**src/rtl/alu_issue_ctrl.sv**
```systemverilog
// Decode/issue/writeback controller for a 16-bit ALU: fetches one instruction per handshake,
// reads operands from an 8-entry register file, drives the ALU and writes the result back.
module alu_issue_ctrl #(
    parameter int DATA_W = 16,
    parameter int NREGS  = 8
) (
    input  logic              clk,
    input  logic              rst,
    input  logic              instr_valid,
    output logic              instr_ready,
    input  logic [15:0]       instr_data,
    output logic [DATA_W-1:0] alu_a,
    output logic [DATA_W-1:0] alu_b,
    output logic [2:0]        alu_sel,
    input  logic [DATA_W-1:0] alu_result,
    input  logic              alu_zero,
    input  logic              ld_en,
    input  logic [2:0]        ld_addr,
    input  logic [DATA_W-1:0] ld_data,
    input  logic [2:0]        dbg_addr,
    output logic [DATA_W-1:0] dbg_data,
    output logic              z_flag,
    output logic              done
);

    typedef enum logic [1:0] {
        IDLE   = 2'd0,
        DECODE = 2'd1,
        EXEC   = 2'd2,
        WB     = 2'd3
    } state_t;

    localparam logic [2:0] OP_CMP = 3'd7;

    state_t            state;
    state_t            state_nxt;
    logic [15:0]       ir;
    logic [DATA_W-1:0] res_q;
    logic [DATA_W-1:0] regs [NREGS];

    logic [2:0] ir_op;
    logic [2:0] ir_rd;
    logic [2:0] ir_rs1;
    logic [2:0] ir_rs2;
    logic       ir_use_imm;
    logic [2:0] ir_imm3;

    assign ir_op      = ir[15:13];
    assign ir_rd      = ir[12:10];
    assign ir_rs1     = ir[9:7];
    assign ir_rs2     = ir[6:4];
    assign ir_use_imm = ir[3];
    assign ir_imm3    = ir[2:0];

    assign dbg_data = regs[dbg_addr];

    always_ff @(posedge clk or posedge rst) begin
        if (rst) begin
            state <= IDLE;
        end else begin
            state <= state_nxt;
        end
    end

    always_comb begin
        state_nxt   = state;
        instr_ready = 1'b0;
        case (state)
            IDLE: begin
                instr_ready = 1'b1;
                if (instr_valid) begin
                    state_nxt = DECODE;
                end
            end
            DECODE:  state_nxt = EXEC;
            EXEC:    state_nxt = WB;
            WB:      state_nxt = IDLE;
            default: state_nxt = IDLE;
        endcase
    end

    // Datapath: IR latch, operand registers, result capture and the done pulse
    always_ff @(posedge clk or posedge rst) begin
        if (rst) begin
            ir      <= '0;
            alu_a   <= '0;
            alu_b   <= '0;
            alu_sel <= '0;
            res_q   <= '0;
            z_flag  <= 1'b0;
            done    <= 1'b0;
        end else begin
            done <= (state == WB);
            case (state)
                IDLE: begin
                    if (instr_valid) begin
                        ir <= instr_data;
                    end
                end
                DECODE: begin
                    alu_a   <= regs[ir_rs1];
                    alu_b   <= ir_use_imm ? {{(DATA_W-3){1'b0}}, ir_imm3} : regs[ir_rs2];
                    alu_sel <= ir_op;
                end
                EXEC: begin
                    res_q  <= alu_result;
                    z_flag <= alu_zero;
                end
                default: ;
            endcase
        end
    end

    // External loads only land in IDLE, so the WB write never collides with them
    always_ff @(posedge clk or posedge rst) begin
        if (rst) begin
            for (int i = 0; i < NREGS; i++) begin
                regs[i] <= '0;
            end
        end else if (state == IDLE && ld_en) begin
            regs[ld_addr] <= ld_data;
        end else if (state == WB && ir_op != OP_CMP) begin
            regs[ir_rd] <= res_q;
        end
    end

endmodule

```
**config.mk**
```make
export PLATFORM = ihp-sg13g2
export DESIGN_NAME = alu_issue_ctrl
export DESIGN_NICKNAME = d
export VERILOG_FILES = /design/src/rtl/alu_issue_ctrl.sv
export SDC_FILE = /design/constraint.sdc
export NUM_CORES = 1
export LEC_CHECK = 0
export BUFFER_PORTS_ARGS = -buffer_cell sg13g2_buf_2
export CAP_MARGIN = 10
export CORE_ASPECT_RATIO = 2
export CORE_UTILIZATION = 50
export DETAILED_ROUTE_END_ITERATION = 8
export PLACE_DENSITY = 0.8
export SLEW_MARGIN = 40
export SYNTH_ARGS = -nofsm -noshare
export SYNTH_HDL_FRONTEND = slang
export SYNTH_SLANG_ARGS = --single-unit
```
**constraint.sdc**
```tcl
create_clock -name clk -period 4.3 [get_ports clk]
set_clock_uncertainty 0.05 [all_clocks]
set_input_delay 0.43 -clock clk [delete_from_list [all_inputs] [get_ports clk]]
set_output_delay 0.43 -clock clk [all_outputs]
set_load 0.005 [all_outputs]
```
==> out/qor.yml, run 1 <==
dieArea_um2: 60850
worst-path-max-fanout: 8
hp-class: "flip-flop to flip-flop"
track_usage: 0.1032
ir_worst_vdd_uv: 15130
dp_hpwl_um: 37020
overflow: 0
yosys_warnings: 1
power.density_nw_per_um2: 349.1
drt_iter0_markers: 815
vias_per_cell: 7.267
core_area_um2: 43590
worstRegToRegCells: 8
grt_pass1_wl_um: 71820
clk_latency_ps: 290
wl_per_cell_um: 33.87
r2r_end: "regs[67]"
cts_root_buffer: "buf_16"
violations: "fanout limit"
status: "finished, violations left"
ant_nets: 0
slew_headroom: 0.8445
utilization: 0.5822
cp_cell_sequence: "buf_2, buf_2, buf_2, buf_1, mux4_1, mux2_1, buf_2"
hold_buffers: 0
gp_congestion: 0.5405
drc: 0
crit_path_max_incr_delay_ps: 310
synthTopCellsByArea: "dfrbpq_1, mux2_1, mux4_1"
syn_nets: 1259
drive_gt1_frac: 0.1204
numPortBuffers: 112
worstHoldPathCells: 2
via_count: 10140
cp.required_ps: 3820
die_height_um: 331.8
fmax_ghz: 0.4404
cts.clk_slew.worst_paths_ps: 20
totalWireLength_um: 47250
rsz0062_at_grt: "no"
area_growth_pct: 15.25
maxCapViolCount: 0
synth_top_area_frac: 0.4428
drv_fanout: 1
cts_resized: 0
cp_slowest_cell: "buf_1"
setup_tns_ps: 0
synthesis.area_um2: 22020
hold_viol: 0
crit_path_frequent_cell: "buf_2"
yosysTopAreaCell: "dfrbpq_1"
cts_buffers: 49
pin_count: 113
rrSetupSlack_ps: 2440
hold_ws_ps: 228.5
cts.sinks: 199
cp.arrival_ps: 1790
nWellTaps: 0
leakage_nw: 1320
fin_crit_sh: 0.5280
postSynthAreaPerCell_um2: 18.35
slew_violations: 0
synth-seq-cells: 199
initial_core_util: 0.5052
regToRegStartpoint: "state[0]"
min_to: "alu_a[2]"
crit_type: "input port to primary output"
min_period_ps: 2271
startpoint_type: "input port"
crit_buf_inv: 5
cp-end-kind: "primary output"
setup_viol: 0
ys_seq_area_frac: 0.4428
grt_max_degree: 17
fp-row-count: 78
worst_slew_pin_slew_ps: 389.9
grt_pass1_vias: 9855
cp_top_family: "buffers and inverters"
nNetsFinal: 1449
tritoncts: "built"
yosysUniqueCellTypes: 27
clk_path_buf_depth: 3
htreeDepth: 5
synthCells: 1200
die_width_um: 183.4
worst_hold_startpoint: "alu_a[2]"
diodes: 0
antenna_found_initial: 0
post_cts.repair.setup_buffers: 0
synthFlopType: "dfrbpq_1"
firstDrtPassIters: 5
[placed cells by master, fill, tap and decap left out, drive strengths merged]
| cell | Yosys | routed |
|---|---|---|
| mux2 | 158 | 158 |
| a21o | 50 | 50 |
| nand2b | 43 | 43 |
| dfrbpq | 199 | 199 |
| a21oi | 24 | 24 |
| nor2 | 82 | 82 |
| and2 | 22 | 22 |
| nand3b | 6 | 6 |
| o21ai | 136 | 136 |
| and4 | 1 | 1 |
| nor3 | 13 | 13 |
| nor2b | 21 | 21 |
| or2 | 1 | 1 |
| buf | 148 | 336 |
| nand3 | 19 | 19 |
| a22oi | 74 | 74 |
| or3 | 1 | 1 |
| inv | 20 | 27 |
| nor4 | 2 | 2 |
| nand2 | 103 | 103 |
| mux4 | 64 | 64 |
| a221oi | 13 | 13 |
[how the worst max path moves through the flow]
stage	end	from	cells past startpoint
6_report	dbg_data[12]	dbg_addr[2]	7
5_1_grt	dbg_data[12]	dbg_addr[2]	7
4_1_cts	dbg_data[12]	dbg_addr[2]	7
3_5_place_dp	dbg_data[12]	dbg_addr[2]	7
3_3_place_gp	dbg_data[12]	dbg_addr[2]	7
2_1_floorplan	alu_a[0]	rst	1
[power breakdown]
group          internal [W]  switching (W)  total [W]
Sequential          0.00341       0.000430    0.00384
Combinational       0.00143        0.00128    0.00271
Clock               0.00165       0.000648    0.00230
[cells by family after synthesis]
family | Yosys count | synth area share
mux | 222 | 0.2410
buf+inv | 168 | 0.05909
simple gates | 314 | 0.1169
flops | 199 | 0.4428
compound gates | 297 | 0.1403
[state kept, by name (all words and copies together) (netlist names), 2 cells and up]
register	flops
alu_b	16
res_q	16
ir	16
regs	128
state	2
alu_a	16
alu_sel	3
[metal layers]
layer | vias up | GRT usage | wire length (um)
Metal5 | - | 0 | 35
Metal4 | 8 | 0.007492 | 4360
Metal3 | 622 | 0.1454 | 18990
Metal2 | 4587 | 0.2734 | 23870
Metal1 | 4921 | - | -
[synthesized netlist by cell type (20+ instances only)]
cell      number
nand2b_1      43
nor2b_1       21
buf_1        114
nand2_1      103
a21o_1        50
o21ai_1      136
inv_1         20
and2_1        22
dfrbpq_1     199
mux4_1        64
nor2_1        81
a21oi_1       22
a22oi_1       74
buf_2         27
mux2_1       158
[tightest hold or removal path: cells and delay by family (launching register included)]
family	cells	cell delay [ps]
flops	1	170
simple gates	1	40
compound gates	1	40
[through the flow]
stage | setup slack (ps) | std cells | area [um2] | total power, W
after floorplan | 238.3 | 1200 | 22020 | 0.005818
after global placement | 2061 | 1339 | 23120 | 0.006380
after detailed placement | 2032 | 1339 | 23120 | 0.006502
after CTS | 2026 | 1395 | 25380 | 0.008849
after global routing | 1970 | 1395 | 25380 | 0.009238
final | 2029 | 1395 | 25380 | 0.008859
[cell type report]
cell class / instances / area [um2]
Clock buffer: 49 / 2223
Clock inverter: 7 / 38.10
Fill cell: 2199 / 18210
Inverter: 20 / 108.9
Multi-Input combinational cell: 833 / 10970
Sequential cell: 199 / 9749
Timing Repair Buffer: 287 / 2290
(Power assumes the default switching activity.)
==> run 2, diff against run 1 <==
- ABC_AREA: unset -> 1
- PLACE_DENSITY: 0.8 -> 0.79
- clock period: 4.3 -> 2 ns (I/O delays scaled with it)
==> run 2 against run 1 <==
Effect of this change:
- the run still ends with fanout limit unresolved
- sequential power up 110%
- first-iteration DRC count increased by 60%
- global-route usage rose by 2.0 points
- worst hold slack lost 190 ps
- cell count is 71% higher
- worst setup slack worse by 1700 ps
- critical path depth is 3 higher
==> out/qor.yml, run 2 <==
status: "finished, violations left"  # unchanged
violations: "fanout limit"  # unchanged
numPortBuffers: 112  # unchanged
ant_nets: 0  # unchanged
power.density_nw_per_um2: 683.4  # was 349.1 nW/um2
metal3_wirelength_um: 24680  # was 18,990 um
grt_pass1_wl_um: 99630  # was 71,820 um
hp-class: "input port to flip-flop"  # was flip-flop to flip-flop
synth-seq-cells: 199  # unchanged
area_growth_pct: 12.33  # was 15.25%
top_register: "regs"  # unchanged
pin_count: 113  # unchanged
worst_slew_pin_slew_ps: 375.3  # was 389.9 ps
gp_congestion: 0.5190  # was 0.5405
synth_comb_area_leader: "simple AND/OR/NAND/NOR gates"  # was multiplexers
crit_type: "input port to primary output"  # unchanged
fp-row-count: 84  # was 78
placed_cell_area_um2: 26600  # was 23,120 um2
final_cell_area_um2: 29080  # was 25,380 um2
synthSimpleGateAreaFrac: 0.3891  # was 0.1169
synthesis.area_um2: 25890  # was 22,020 um2
critical_path.startpoint: "dbg_addr[2]"  # unchanged
cp-end-kind: "primary output"  # unchanged
via_count: 15490  # was 10,140
rsz0062_at_grt: "no"  # unchanged
initial_core_util: 0.5086  # was 0.5052
rrSetupSlack_ps: 400  # was 2440 ps
synthTopCellsByArea: "dfrbpq_1, nand2_1, nand3_1"  # was dfrbpq_1, mux2_1, mux4_1
startpoint_type: "input port"  # unchanged
crit_end: "dbg_data[13]"  # was dbg_data[12]
dp_hpwl_um: 52680  # was 37,020 um
htreeDepth: 5  # unchanged
cts_root_buffer: "buf_16"  # unchanged
cp_slowest_cell: "buf_1"  # unchanged
min_period_ps: 1677
die_height_um: 356.8  # was 331.8 um
ys_seq_area_frac: 0.3765  # was 0.4428
track_usage: 0.1231  # was 0.1032
wl_per_cell_um: 27.28  # was 33.87 um
largest_reg_flops: 128  # unchanged
wl_metal4_um: 7649  # was 4360 um
synth_commonest_cells: "nand2_1, nand3_1, dfrbpq_1, inv_1, o21ai_1"  # was dfrbpq_1, mux2_1, o21ai_1, buf_1, nand2_1
setup_viol: 0  # unchanged
drive_gt1_frac: 0.1009  # was 0.1204
r2r_end: "regs[88]"  # was regs[67]
cts.clk_slew.worst_paths_ps: 20  # about the same
clk_path_buf_depth: 3  # unchanged
crit_path_frequent_cell: "buf_1"  # was buf_2
core_area_um2: 50900  # was 43,590 um2
hold_viol: 0  # unchanged
synth_xor_area_frac: 0  # unchanged
tritoncts: "built"  # unchanged
antenna_found_initial: 0  # unchanged
dieArea_um2: 69900  # was 60,850 um2
cts_resized: 0  # unchanged
clk_latency_ps: 300  # was 290 ps
fill_cells: 2924  # was 2,199
stdcell_count: 2379  # was 1,395
crit_path_max_incr_delay_ps: 240  # was 310 ps
leakage_nw: 1518  # was 1320 nW
postSynthAreaPerCell_um2: 12.21  # was 18.35 um2
synth.mux.area_fraction: 0.003504  # was 0.2410
cp.arrival_ps: 1430  # was 1790 ps
worst-path-max-fanout: 8  # unchanged
firstDrtPassIters: 6  # was 5
wl_metal2_um: 32410  # was 23,870 um
final_common_cell: "nand2_1"  # was dfrbpq_1
ir_worst_vdd_uv: 14890  # was 15,130 uV
overflow: 0  # unchanged
utilization: 0.5714  # was 0.5822
syn_nets: 2179  # was 1,259
slew_violations: 0  # unchanged
grt_max_degree: 17  # unchanged
synthFlopType: "dfrbpq_1"  # unchanged
grt_pass1_vias: 14220  # was 9,855
nWellTaps: 0  # unchanged
drt_iter0_markers: 1308  # was 815
setup_tns_ps: 0  # unchanged
synth_most_common_cell: "nand2_1"  # was dfrbpq_1
synthCells: 2120  # was 1,200
drv_fanout: 1  # unchanged
yosysTopAreaCell: "dfrbpq_1"  # unchanged
vias_per_cell: 6.513  # was 7.267
diodes: 0  # unchanged
totalWireLength_um: 64890  # was 47,250 um
fin_crit_sh: 0.8383
dpl.cell_count: 2309  # was 1,339
synth_compound_area_frac: 0.1034  # was 0.1403
slew_headroom: 0.8503  # was 0.8445
nNetsFinal: 2433  # was 1,449
seq_area_um2: 9749  # unchanged
yosys_warnings: 1  # unchanged
cp.required_ps: 1750  # was 3820 ps
regToRegStartpoint: "state[0]"  # unchanged
maxCapViolCount: 0  # unchanged
cts_buffers: 49  # unchanged
multi_input_area_um2: 12840  # was 10,970 um2
cp_cell_sequence: "buf_2, buf_1, buf_1, buf_1, a21oi_1, o21ai_1, nand2_1, nor2_1, a21oi_1, buf_2"  # was buf_2, buf_2, buf_2, buf_1, mux4_1, mux2_1, buf_2
final_cell_mix: "nand2_1, nand3_1, buf_1, dfrbpq_1, inv_1"  # was dfrbpq_1, buf_1, mux2_1, o21ai_1, buf_2
synth_top_area_frac: 0.3765  # was 0.4428
cts.sinks: 199  # unchanged
worstRegToRegCells: 9  # was 8
yosysUniqueCellTypes: 23  # was 27
die_width_um: 195.9  # was 183.4 um
drc: 0  # unchanged
fmax_ghz: 0.5965
## run 2: cell types whose count changed in the layout (fill, tap and decap cells not counted), moves of 22 or more
cell      delta
nand2_1    +622
a21o_1      -50
nand2_2     +57
nand2b_1    -37
a21oi_1     +94
mux4_1      -64
and2_1      -22
mux2_1     -153
o21ai_1     +24
inv_1      +144
a22oi_1     -58
nand3_1    +301
buf_1       +86
nor2b_1     +27
## run 2: worst min-delay path by stage
| stage | from | endpoint | slack, ps | cells past startpoint |
|---|---|---|---|---|
| finish | alu_result[1] | res_q[1] | 40 | 3 |
| global route | instr_data[13] | ir[13] | 3 | 3 |
| CTS | alu_result[11] | res_q[11] | 0.3 | 3 |
| detailed placement | res_q[8] | res_q[8] | 230 | 2 |
| global placement | state[0] | state[0] | 220 | 1 |
| floorplan | regs[106] | regs[106] | 220 | 2 |
## run 2: layer usage
metal,global-route usage,share of wire,up-vias
Metal1,-,-,7429
Metal4,0.01502,0.12,23
Metal2,0.3365,0.50,6982
Metal3,0.1628,0.38,1060
Metal5,0,0.0023,-
## run 2: cells by family (layout without fill, tap and decap cells)
| group | Yosys count | after routing |
|---|---|---|
| and+or+nand+nor | 1259 | 1259 |
| buffers and inverters | 365 | 624 |
| AOI/OAI and AO/OA | 292 | 292 |
| DFF | 199 | 199 |
| muxes | 5 | 5 |
## run 2: worst max-delay path: cells and delay by family
kind            cells  cell delay, ps
buf+inv             5             820
compound gates      3             230
simple gates        2             170
## run 2: per-stage QoR
stage               hold WS [ps]  worst slack, ps  total power (W)
detailed placement         231.4            404.2          0.01473
global placement           224.1            423.2          0.01449
CTS                       0.3310            348.0          0.01980
global route               3.266            239.8          0.02094
finish                     35.23            323.4          0.01988
floorplan                  224.6            669.1          0.01288
## run 2: layout make-up
class / count / share of cell area
multi-input combinational: 1556 / 0.4416
sequential: 199 / 0.3352
timing repair buffer: 400 / 0.1135
clock buffer: 49 / 0.07642
inverter: 168 / 0.03194
clock inverter: 7 / 0.001310
## run 2: what timing repair did
item | in CTS | in global routing
endpoints found under the hold margin | 10 | 4
setup buffers | 0 | 0
endpoints found under the setup margin | 0 | 0
hold buffers | 10 | 4
## run 2: report_power, final
part,total [W],internal (W),switching (W)
Sequential,0.00822,0.00750,0.000712
Clock,0.00501,0.00356,0.00145
Combinational,0.00665,0.00241,0.00424
